$ cat src/rtl/alu_sched_pkg.sv
// alu_sched_pkg: opcode, FSM state and requester-id definitions shared by the ALU op scheduler.
// Imported by alu_rr_arb2 and alu_op_scheduler.
package alu_sched_pkg;

  localparam logic [1:0] OP_ADD = 2'b00;
  localparam logic [1:0] OP_SUB = 2'b01;
  localparam logic [1:0] OP_AND = 2'b10;
  localparam logic [1:0] OP_OR  = 2'b11;

  localparam logic REQ0 = 1'b0;
  localparam logic REQ1 = 1'b1;

  // Latency counter is wide enough for the largest legal ALU_LAT (15).
  localparam int unsigned CNT_W = 4;

  typedef enum logic [1:0] {
    IDLE  = 2'b00,
    ISSUE = 2'b01,
    WAIT  = 2'b10,
    RESP  = 2'b11
  } sched_state_e;

  function automatic logic [1:0] id_to_grant(input logic id);
    return id ? 2'b10 : 2'b01;
  endfunction

endpackage

$ cat src/rtl/alu_rr_arb2.sv
// alu_rr_arb2: two-way grant logic; round-robin by default, fixed req0-first priority
// when ALU_SCHED_FIXED_PRIO_EN is defined.
module alu_rr_arb2
  import alu_sched_pkg::*;
(
  input  logic       clk,
  input  logic       rst_n,
  input  logic [1:0] req_i,
  input  logic       accept_i,
  output logic [1:0] grant_o
);

`ifdef ALU_SCHED_FIXED_PRIO_EN
  logic unused_s;
  assign unused_s = ^{clk, rst_n, accept_i};

  // Fixed priority: requester 0 always wins.
  always_comb begin
    if (req_i[0]) begin
      grant_o = id_to_grant(REQ0);
    end else if (req_i[1]) begin
      grant_o = id_to_grant(REQ1);
    end else begin
      grant_o = 2'b00;
    end
  end
`else
  logic last_q;
  logic last_d;

  // Contention goes to the requester that was not granted last.
  always_comb begin
    if (req_i == 2'b11) begin
      grant_o = (last_q == REQ0) ? id_to_grant(REQ1) : id_to_grant(REQ0);
    end else if (req_i[0]) begin
      grant_o = id_to_grant(REQ0);
    end else if (req_i[1]) begin
      grant_o = id_to_grant(REQ1);
    end else begin
      grant_o = 2'b00;
    end
  end

  // Pointer moves only when the grant is actually taken.
  always_comb begin
    if (accept_i) begin
      last_d = grant_o[1];
    end else begin
      last_d = last_q;
    end
  end

  // Reset value REQ1 makes the first contention go to requester 0.
  always_ff @(posedge clk or negedge rst_n) begin
    if (!rst_n) begin
      last_q <= REQ1;
    end else begin
      last_q <= last_d;
    end
  end
`endif

endmodule

$ cat src/rtl/alu_op_scheduler.sv
// alu_op_scheduler: two-requester front end for the shared ALU; one op in flight at a time.
// Build option: ALU_SCHED_FIXED_PRIO_EN selects fixed req0-first arbitration.
module alu_op_scheduler
  import alu_sched_pkg::*;
#(
  parameter int unsigned WIDTH   = 8,
  parameter int unsigned ALU_LAT = 1
) (
  input  logic             clk,
  input  logic             rst_n,
  input  logic             req0_valid,
  input  logic [1:0]       req0_op,
  input  logic [WIDTH-1:0] req0_a,
  input  logic [WIDTH-1:0] req0_b,
  output logic             req0_ready,
  input  logic             req1_valid,
  input  logic [1:0]       req1_op,
  input  logic [WIDTH-1:0] req1_a,
  input  logic [WIDTH-1:0] req1_b,
  output logic             req1_ready,
  output logic             alu_start,
  output logic [1:0]       alu_op,
  output logic [WIDTH-1:0] alu_a,
  output logic [WIDTH-1:0] alu_b,
  input  logic [WIDTH-1:0] alu_result,
  output logic             resp_valid,
  input  logic             resp_ready,
  output logic             resp_id,
  output logic [WIDTH-1:0] resp_data,
  output logic             busy
);

  localparam logic [CNT_W-1:0] LAT_LOAD = CNT_W'(ALU_LAT);

  sched_state_e     state_q, state_d;
  logic [1:0]       op_q, op_d;
  logic [WIDTH-1:0] a_q, a_d;
  logic [WIDTH-1:0] b_q, b_d;
  logic             id_q, id_d;
  logic [CNT_W-1:0] cnt_q, cnt_d;
  logic [WIDTH-1:0] data_q, data_d;
  logic             alu_start_q, alu_start_d;
  logic             resp_valid_q, resp_valid_d;
  logic             busy_q, busy_d;
  logic [1:0]       grant_s;
  logic             idle_s;
  logic             accept_s;

  alu_rr_arb2 u_arb (
    .clk      (clk),
    .rst_n    (rst_n),
    .req_i    ({req1_valid, req0_valid}),
    .accept_i (accept_s),
    .grant_o  (grant_s)
  );

  // Ready is offered only in IDLE and never while reset is asserted.
  assign idle_s     = (state_q == IDLE) && rst_n;
  assign req0_ready = idle_s && grant_s[0];
  assign req1_ready = idle_s && grant_s[1];
  assign accept_s   = req0_ready || req1_ready;

  // Next-state, operand latch and latency counter.
  always_comb begin
    state_d      = state_q;
    op_d         = op_q;
    a_d          = a_q;
    b_d          = b_q;
    id_d         = id_q;
    cnt_d        = cnt_q;
    data_d       = data_q;
    alu_start_d  = 1'b0;
    resp_valid_d = resp_valid_q;
    case (state_q)
      IDLE: begin
        if (accept_s) begin
          state_d     = ISSUE;
          id_d        = grant_s[1];
          op_d        = grant_s[1] ? req1_op : req0_op;
          a_d         = grant_s[1] ? req1_a  : req0_a;
          b_d         = grant_s[1] ? req1_b  : req0_b;
          alu_start_d = 1'b1;
        end else begin
          state_d = IDLE;
        end
      end
      ISSUE: begin
        cnt_d   = LAT_LOAD;
        state_d = WAIT;
      end
      WAIT: begin
        if (cnt_q <= {{(CNT_W-1){1'b0}}, 1'b1}) begin
          data_d       = alu_result;
          resp_valid_d = 1'b1;
          state_d      = RESP;
        end else begin
          cnt_d = cnt_q - {{(CNT_W-1){1'b0}}, 1'b1};
        end
      end
      RESP: begin
        if (resp_ready) begin
          resp_valid_d = 1'b0;
          state_d      = IDLE;
        end else begin
          state_d = RESP;
        end
      end
      default: begin
        resp_valid_d = 1'b0;
        state_d      = IDLE;
      end
    endcase
    busy_d = (state_d != IDLE);
  end

  // State and registered outputs; reset discards any op in flight.
  always_ff @(posedge clk or negedge rst_n) begin
    if (!rst_n) begin
      state_q      <= IDLE;
      op_q         <= 2'b00;
      a_q          <= {WIDTH{1'b0}};
      b_q          <= {WIDTH{1'b0}};
      id_q         <= REQ0;
      cnt_q        <= {CNT_W{1'b0}};
      data_q       <= {WIDTH{1'b0}};
      alu_start_q  <= 1'b0;
      resp_valid_q <= 1'b0;
      busy_q       <= 1'b0;
    end else begin
      state_q      <= state_d;
      op_q         <= op_d;
      a_q          <= a_d;
      b_q          <= b_d;
      id_q         <= id_d;
      cnt_q        <= cnt_d;
      data_q       <= data_d;
      alu_start_q  <= alu_start_d;
      resp_valid_q <= resp_valid_d;
      busy_q       <= busy_d;
    end
  end

  assign alu_start  = alu_start_q;
  assign alu_op     = op_q;
  assign alu_a      = a_q;
  assign alu_b      = b_q;
  assign resp_valid = resp_valid_q;
  assign resp_id    = id_q;
  assign resp_data  = data_q;
  assign busy       = busy_q;

endmodule

$ cat config.mk
export PLATFORM = ihp-sg13g2
export DESIGN_NAME = alu_op_scheduler
export DESIGN_NICKNAME = d
export VERILOG_FILES = /design/src/rtl/alu_sched_pkg.sv /design/src/rtl/alu_rr_arb2.sv /design/src/rtl/alu_op_scheduler.sv
export SDC_FILE = /design/constraint.sdc
export NUM_CORES = 1
export LEC_CHECK = 0
export BUFFER_PORTS_ARGS = -buffer_cell sg13g2_buf_2
export CAP_MARGIN = 20
export CORE_ASPECT_RATIO = 0.75
export CORE_UTILIZATION = 45
export DETAILED_ROUTE_END_ITERATION = 10
export PLACE_DENSITY_LB_ADDON = 0.2
export SYNTH_ARGS = -nofsm -noshare
export SYNTH_HDL_FRONTEND = slang
export SYNTH_SLANG_ARGS = --single-unit
$ cat constraint.sdc
create_clock -name clk -period 2.02 [get_ports clk]
set_input_delay 0.505 -clock clk [delete_from_list [all_inputs] [get_ports clk]]
set_output_delay 0.505 -clock clk [all_outputs]
set_load 0.01 [all_outputs]
==> results of run 1 <==
-- where the power goes --
group          internal [mW]  switching (mW)
Sequential              1.37          0.0934
Combinational          0.355           0.360
Clock                  0.167           0.161
Total                   1.90           0.615
-- critical path, cell delays in order --
cell and delay, ns:
buf_2 0.11, nand2_2 0.11, or2_1 0.14, nor2_1 0.08
buf_2 0.10
-- sequential cells by signal, summed over array words and instances (netlist names) --
| register | count |
|---|---|
| alu_a | 8 |
| alu_b | 8 |
| resp_data | 8 |
| cnt_q | 4 |
| alu_op | 2 |
| state_q | 2 |
| alu_start | 1 |
| busy | 1 |
| resp_id | 1 |
| resp_valid | 1 |
| u_arb.last_q | 1 |
-- layout make-up --
cell class / instances / area (um2)
fillers: 368 / 2510
inverters: 42 / 229
flip-flops and latches: 37 / 1810
clock inverters: 3 / 16.3
repair buffers: 99 / 864
clock buffers: 9 / 131
multi-input cells: 89 / 1040
-- through the flow --
stage	area (um2)	total power, mW
6_report	4090	2.51
5_1_grt	4090	2.65
4_1_cts	4090	2.53
3_5_place_dp	3940	2.20
3_3_place_gp	3940	2.19
2_1_floorplan	3200	1.89
-- worst paths after layout --
| path | startpoint | to | cells after the start |
|---|---|---|---|
| worst max register to register | state_q[1] | alu_a[7] | 4 |
| worst min-delay path | alu_b[1] | alu_b[1] | 2 |
| min in group asynchronous | rst_n | u_arb.last_q | 1 |
| worst max-delay path | rst_n | req0_ready | 5 |
| worst min register to register | alu_b[1] | alu_b[1] | 2 |
| max in group asynchronous | rst_n | resp_data[4] | 4 |
-- per-layer routing --
| metal | up-vias | share of wire [%] | track usage [%] |
|---|---|---|---|
| Metal5 | - | 0 | 0 |
| Metal1 | 849 | - | - |
| Metal2 | 688 | 49 | 16.1 |
| Metal4 | 0 | 1.1 | 0 |
| Metal3 | 18 | 50 | 11.6 |
-- cell families after synthesis --
kind of cell	synth area share [%]
AO/OA/AOI/OAI	11.4
buffers and inverters	11.0
flip-flops	56.6
multiplexers	4.54
AND/OR/NAND/NOR	16.4
-- cell usage in the layout, fill, tap and decap left out --
master	count
a22oi_1	5
o21ai_1	3
a21oi_1	1
nor3_1	1
nand2b_1	2
nand2_2	1
nand2_1	3
a221oi_1	18
nand3_1	5
buf_4	9
nand3b_1	1
or2_1	7
buf_2	80
nor3_2	1
nor2_1	3
dfrbpq_1	37
nor2b_1	3
buf_1	19
nor4_1	18
nand4_1	1
mux2_1	8
inv_1	45
a21o_1	1
and4_1	1
or3_1	1
and2_1	5
==> run_results.csv, run 1 <==
group,metric,value,unit
cts,cts_tree,"done",
cts,max-clock-path-buffers,2,
critical_path,endpoint_kind,"output port",
status,status,"finished, final reports clean",
cts,hold_buffers,0,
detailed_routing,ant_nets,0,
die,rows,18,
place,io_buffers,80,
global_route,overflow,0,
sta,final-setup-viol-count,0,
cts,clock_sinks,37,
global_route,antenna_found_initial,0,
cts,h-tree-depth,3,
logic_synthesis,yosys_warnings,1,
detailed_routing,wl_per_cell,24.6,um
critical_path,worstPathRequired,1.51,ns
critical_path,cp_max_fo,8,
worst_hold_path,min-delay-path-class,"reg2reg",
cts,clock_latency,0.22,ns
cts,cts_resized,0,
logic_synthesis,netlist_instances,180,
cts,cts_root_buf,"buf_4",
detailed_routing,vias_per_cell,5.57,
finish,final_cells,279,
logic_synthesis,syn_area_per_cell,17.8,um2
logic_synthesis,synth_cell_types,27,
detailed_routing,drc,0,
sta,hold_viol_final,0,
sta,fin_crit_sh,77.2,%
place,gp_congestion,0.581,
die,io_pins,81,
critical_path,arrival,1.05,ns
detailed_routing,wl_metal3,3410,um
critical_path,r2r_slack,0.83,ns
sta,worst_pin_slew,0.335,ns
sta,rsz0062_at_grt,"no",
pwr,p_leak,177,nW
place,placedCellCount,267,
detailed_routing,firstDrtPassIters,4,
logic_synthesis,ys_top_cells_by_count,"inv_1 (42), dfrbpq_1 (37), a221oi_1 (18), nor4_1 (18), mux2_1 (8)",
place,pre_cts_slack,0.471,ns
global_route,grt_max_degree,9,
sta,clock_skew,0.00358,ns
detailed_routing,dr_wl_metal4,77,um
logic_synthesis,synth_area_leader_cell,"dfrbpq_1",
global_route,grt_pass1_vias,1705,
sta,fanout_violations,0,
detailed_routing,wirelength,6880,um
pwr,powerDensity,614,mW/mm2
detailed_routing,drtIter0Drc,126,
logic_synthesis,seq_area_frac_synth,56.6,%
cts,cts_setup_buffers,0,
global_route,grtUsageTotal,6.82,%
detailed_routing,drt-metal2-wl,3390,um
die,die_w,132,um
place,hpwlAfterDp,5540,um
finish,finalCoreUtilization,62.0,%
finish,antennaDiodeCount,0,
critical_path,worstSetupPathType,"in2out",
logic_synthesis,synth_fp_nets,229,
logic_synthesis,yosysMostFrequentCell,"inv_1",
sta,fin_tns_setup,0,ns
die,n_tap_cell,0,
sta,report.final.slew_viol_count,0,
cts,cts_buffers,9,
die,dieHeight,108,um
die,core_area,0.00660,mm2
sta,clock.fmax,641,MHz
sta,relSlewSlack,86.6,%
detailed_routing,vias,1555,
logic_synthesis,syn_area,0.00320,mm2
pwr,ir_drop,0.00530,V
logic_synthesis,synth_area_leaders,"dfrbpq_1 (57%), a221oi_1 (8.2%), inv_1 (7.1%)",
sta,whs,0.304,ns
cts,path_clk_slew,0.04,ns
logic_synthesis,ys.flop_type,"dfrbpq_1",
logic_synthesis,synth_top_area_share,56.6,%
die,initial_core_util,48.5,%
logic_synthesis,synth_seq_cells,37,
finish,num-nets-final,327,
job,cap_violations,0,
critical_path,startpoint_type,"primary input",
finish,areaGrowthSynthToFinish,27.7,%
die,die_area,0.0143,mm2
finish,drive_gt1_share,32.6,%
sta,fin_crit,1.56,ns
sta,fin_ws,0.460,ns
global_route,grt_pass1_wl,10800,um
(Power assumes the default switching activity.)
==> run 2, diff against run 1 <==
--- a/config.mk
+++ b/config.mk
@@ -8,7 +8,7 @@
 export BUFFER_PORTS_ARGS = -buffer_cell sg13g2_buf_2
 export CAP_MARGIN = 20
 export CORE_ASPECT_RATIO = 0.75
-export CORE_UTILIZATION = 45
+export CORE_UTILIZATION = 44
 export DETAILED_ROUTE_END_ITERATION = 10
 export PLACE_DENSITY_LB_ADDON = 0.2
 export SYNTH_ARGS = -nofsm -noshare
==> constraint.sdc (replaced) <==
create_clock -name clk -period 1.4 [get_ports clk]
set_input_delay 0.35 -clock clk [delete_from_list [all_inputs] [get_ports clk]]
set_output_delay 0.35 -clock clk [all_outputs]
set_load 0.01 [all_outputs]
==> run 2 against run 1 <==
Global-route usage is essentially flat. Die area grew 1.6%. Non-clock buffer count grew 3. Worst hold slack lost 0.035 ns. Register-to-register slack lost 0.55 ns. Critical path type is now reg2out. Design area grew 0.67%. Largest power group unchanged. Sequential share of layout area shrank 0.29 points.
==> run_results.csv, run 2 (same netlist as run 1, synthesis figures left out) <==
group,metric,value,unit
detailed_routing,firstDrtPassIters,4,
sta,hold_viol_final,0,
cts,max-clock-path-buffers,2,
critical_path,crit_chain,"nor2_1 -> and4_2 -> buf_2",
die,core_area,0.00703,mm2
finish,final_common_cell,"buf_2",
finish,drive_gt1_share,33.3,%
sta,rsz0062_at_grt,"no",
critical_path,crit_family,"simple AND/OR/NAND/NOR gates",
place,gp_congestion,0.566,
detailed_routing,drc,0,
status,status,"finished, final reports clean",
critical_path,crit_slowest_cell,"and4_2",
place,hpwlAfterDp,5740,um
critical_path,startpoint_type,"flop",
critical_path,rr_startpoint,"state_q[0]",
detailed_routing,wl_per_cell,25.1,um
critical_path,worstPathRequired,1.05,ns
detailed_routing,ant_nets,0,
cts,h-tree-depth,3,
die,n_tap_cell,0,
cts,hold_buffers,0,
die,dieHeight,109,um
sta,clock.fmax,762,MHz
finish,fillers,380,
cts,path_clk_slew,0.04,ns
cts,cts_tree,"done",
pwr,ir_drop,0.0137,V
detailed_routing,vias,1567,
sta,worst_pin_slew,0.230,ns
global_route,grt_max_degree,9,
sta,final-setup-viol-count,0,
pwr,p_leak,207,nW
die,die_w,133,um
cts,cts_buffers,9,
pwr,powerDensity,882,mW/mm2
global_route,grtUsageTotal,6.86,%
critical_path,arrival,0.96,ns
die,io_pins,81,
global_route,overflow,0,
critical_path,crit_start,"state_q[0]",
sta,fanout_violations,0,
global_route,grt_pass1_vias,1774,
cts,clock_latency,0.22,ns
sta,fin_crit_sh,93.8,%
detailed_routing,vias_per_cell,5.56,
finish,final_cells,282,
critical_path,endpoint_kind,"output port",
global_route,grt_pass1_wl,11100,um
die,initial_core_util,45.5,%
global_route,antenna_found_initial,0,
die,rows,19,
finish,antennaDiodeCount,0,
critical_path,worstSetupPathType,"reg2out",
die,die_area,0.0145,mm2
sta,clock_skew,0.00640,ns
place,placedCellCount,270,
place,io_buffers,80,
finish,final_cell_mix,"buf_2 (81), inv_1 (45), dfrbpq_1 (37), buf_1 (21)",
sta,fin_tns_setup,0,ns
cts,cts_root_buf,"buf_4",
sta,fin_crit,1.31,ns
critical_path,cp_max_fo,6,
job,cap_violations,0,
detailed_routing,drtIter0Drc,186,
finish,num-nets-final,330,
critical_path,worst-path-buf-inv,1,
sta,relSlewSlack,90.8,%
finish,areaGrowthSynthToFinish,28.6,%
detailed_routing,wirelength,7090,um
cts,clock_sinks,37,
sta,report.final.slew_viol_count,0,
critical_path,cpPeakStageDelay,0.26,ns
sta,whs,0.269,ns
worst_hold_path,min-delay-path-class,"in2reg",
worst_hold_path,min_from,"resp_ready",
==> run 2: cell type report <==
| cell class | instances | area, um2 | share of cell area, % |
|---|---|---|---|
| sequential | 37 | 1810 | 44.0 |
| inverter | 42 | 229 | 5.56 |
| clock inverter | 3 | 16.3 | 0.397 |
| clock buffer | 9 | 131 | 3.17 |
| timing repair buffer | 102 | 887 | 21.6 |
| multi-input combinational | 89 | 1040 | 25.3 |
==> run 2: worst paths after layout <==
| path | end | slack, ns | cells after the start |
|---|---|---|---|
| setup / recovery | req1_ready | 0.09 | 3 |
| hold / removal | resp_valid | 0.27 | 2 |
| setup reg to reg | alu_b[2] | 0.28 | 5 |
| hold reg to reg | resp_valid | 0.30 | 2 |
| max in group asynchronous | alu_b[5] | 0.56 | 3 |
| min in group asynchronous | alu_a[7] | 0.54 | 2 |
==> run 2: timing repair <==
action | in CTS | in global routing
endpoints found under the hold margin | 0 | 0
gates resized for setup | 0 | 2
setup endpoints to repair | 0 | 2
setup buffers | 0 | 0
==> run 2: per-layer routing <==
metal   vias up  wire (um)  track usage [%]  share of wire [%]
Metal5        -          0                0                  0
Metal4        0         50                0               0.71
Metal3       11       3040             10.9                 43
Metal2      697       4000             17.2                 56
Metal1      859          -                -                  -
==> run 2: per-stage QoR <==
stage / setup slack (ns) / util (%) / area (um2) / power [mW]
2_1_floorplan: 0.352 / - / 3200 / 2.73
3_3_place_gp: 0.241 / 56.4 / 3960 / 3.17
3_5_place_dp: 0.208 / 56.4 / 3960 / 3.19
4_1_cts: 0.0637 / 58.5 / 4110 / 3.66
5_1_grt: 0.00498 / 58.5 / 4120 / 3.82
6_report: 0.0873 / 58.5 / 4120 / 3.63
==> run 2: worst reg2reg max path: stages, from the launching register on <==
cell	delay, ns
dfrbpq_1	0.23
nor2_1	0.15
nand3_1	0.19
buf_1	0.15
buf_2	0.13
a221oi_1	0.14
==> run 2: where the power goes <==
part / internal (mW) / switching [mW] / total (mW)
combinational: 0.521 / 0.513 / 1.03
sequential: 1.98 / 0.142 / 2.12
clock: 0.242 / 0.231 / 0.473
==> run 3, diff against run 2 <==
--- a/config.mk
+++ b/config.mk
@@ -8,7 +8,8 @@
 export BUFFER_PORTS_ARGS = -buffer_cell sg13g2_buf_2
 export CAP_MARGIN = 20
 export CORE_ASPECT_RATIO = 0.75
-export CORE_UTILIZATION = 44
+export CORE_UTILIZATION = 45
+export CTS_CLUSTER_DIAMETER = 120
 export DETAILED_ROUTE_END_ITERATION = 10
 export PLACE_DENSITY_LB_ADDON = 0.2
 export SYNTH_ARGS = -nofsm -noshare
==> constraint.sdc (replaced) <==
create_clock -name clk -period 1.68 [get_ports clk]
set_input_delay 0.42 -clock clk [delete_from_list [all_inputs] [get_ports clk]]
set_output_delay 0.42 -clock clk [all_outputs]
set_load 0.01 [all_outputs]
==> run 3 against run 2 <==
Utilization is 3.6 points higher. Routed wire length rose by 1.2%. Setup slack improved by 0.22 ns. Sequential share of layout area rose by 0.21 points. Sequential cell count unchanged. First-iteration DRC count is 52% lower. Critical endpoint unchanged.
==> run_results.csv, run 3 (same netlist as run 1, synthesis figures left out) <==
group,metric,value,unit
detailed_routing,wirelength,7170,um
global_route,grtUsageTotal,7.13,%
global_route,antenna_found_initial,0,
cts,cts_tree,"done",
die,n_tap_cell,0,
sta,fin_crit_sh,81.8,%
pwr,powerDensity,738,mW/mm2
finish,final_cells,280,
cts,cts_setup_buffers,0,
status,status,"finished, final reports clean",
pwr,p_int,2.28,mW
die,initial_core_util,48.5,%
cts,cts_resized,0,
cts,clock_sinks,37,
place,placedCellCount,268,
detailed_routing,vias,1596,
worst_hold_path,min-delay-path-class,"reg2reg",
pwr,seqPwrFrac,58.5,%
cts,clock_latency,0.22,ns
sta,clock.fmax,728,MHz
place,gp_congestion,0.593,
sta,rsz0062_at_grt,"no",
sta,whs,0.305,ns
critical_path,startpoint_type,"flop",
place,pre_cts_slack,0.341,ns
die,die_area,0.0143,mm2
finish,final_cell_mix,"buf_2 (80), inv_1 (45), dfrbpq_1 (37), buf_1 (20)",
detailed_routing,ant_nets,0,
detailed_routing,drtIter0Drc,90,
pwr,p_leak,178,nW
die,die_w,132,um
finish,final_common_cell,"buf_2",
pwr,fin_total_pwr,3.02,mW
sta,report.final.slew_viol_count,0,
critical_path,cp_max_fo,6,
global_route,grt_pass1_vias,1775,
pwr,clock_power_share,13.1,%
global_route,grt_max_degree,9,
sta,clock_skew,0.00324,ns
finish,stdcell_area,0.00410,mm2
finish,drive_gt1_share,32.5,%
finish,num-nets-final,328,
finish,areaGrowthSynthToFinish,27.9,%
die,rows,18,
global_route,overflow,0,
cts,h-tree-depth,3,
sta,worst_pin_slew,0.237,ns
cts,path_clk_slew,0.04,ns
finish,finalCoreUtilization,62.1,%
detailed_routing,wl_per_cell,25.6,um
pwr,combPwrFrac,28.4,%
detailed_routing,vias_per_cell,5.70,
sta,hold_viol_final,0,
place,placed_area,0.00395,mm2
critical_path,worstSetupPathType,"reg2out",
job,cap_violations,0,
cts,cts_buffers,9,
global_route,grt_pass1_wl,11300,um
sta,final-setup-viol-count,0,
sta,fanout_violations,0,
pwr,p_sw,745,uW
worst_hold_path,min_path_cells,2,
detailed_routing,drc,0,
critical_path,endpoint_kind,"output port",
die,dieHeight,108,um
place,io_buffers,80,
critical_path,worstPathRequired,1.26,ns
sta,relSlewSlack,90.6,%
finish,antennaDiodeCount,0,
sta,fin_tns_setup,0,ns
cts,hold_buffers,0,
die,io_pins,81,
critical_path,arrival,0.95,ns
die,core_area,0.00660,mm2
sta,fin_crit,1.37,ns
place,hpwlAfterDp,5840,um
critical_path,ff2ff_path_depth,4,
cts,max-clock-path-buffers,2,
detailed_routing,firstDrtPassIters,4,
sta,fin_ws,0.306,ns
cts,cts_root_buf,"buf_4",
pwr,ir_drop,0.00407,V
pwr,p_sw_share,24.6,%
run 3: changes by cell type in the layout (fill, tap and decap cells not counted):
cell / previous run / this run
or2_1: 6 / 7
and4_1: 0 / 1
buf_1: 21 / 20
buf_2: 81 / 80
and4_2: 1 / 0
or2_2: 1 / 0
run 3: area by class of cell:
class / count / area, um2
Sequential cell: 37 / 1810
Inverter: 42 / 229
Timing Repair Buffer: 100 / 871
Fill cell: 354 / 2500
Multi-Input combinational cell: 89 / 1040
Clock buffer: 9 / 131
Clock inverter: 3 / 16.3
run 3: critical path, stage by stage (launching register included):
cell	delay, ns
dfrbpq_1	0.21
nor2_1	0.12
and4_1	0.27
buf_2	0.13
run 3: worst paths after layout:
path / start / endpoint / slack (ns)
setup / recovery: state_q[1] / req1_ready / 0.31
hold / removal: alu_b[2] / alu_b[2] / 0.30
setup reg to reg: state_q[1] / alu_b[5] / 0.58
hold reg to reg: alu_b[2] / alu_b[2] / 0.30
max in group asynchronous: rst_n / alu_a[5] / 0.61
min in group asynchronous: rst_n / alu_b[0] / 0.41
run 3: layer usage:
metal	global-route usage, %	vias up	wire length, um
Metal4	0.128	0	106
Metal1	-	852	-
Metal3	12.0	28	3500
Metal5	0	-	0
Metal2	16.9	716	3570
run 3: power by group through the flow:
stage          clock network (mW)  logic (mW)  registers [mW]
6_report                    0.395       0.860            1.77
3_3_place_gp                    0       0.860            1.78
4_1_cts                     0.405       0.876            1.77
5_1_grt                     0.441       0.956            1.80
2_1_floorplan                   0       0.447            1.82
3_5_place_dp                    0       0.872            1.78
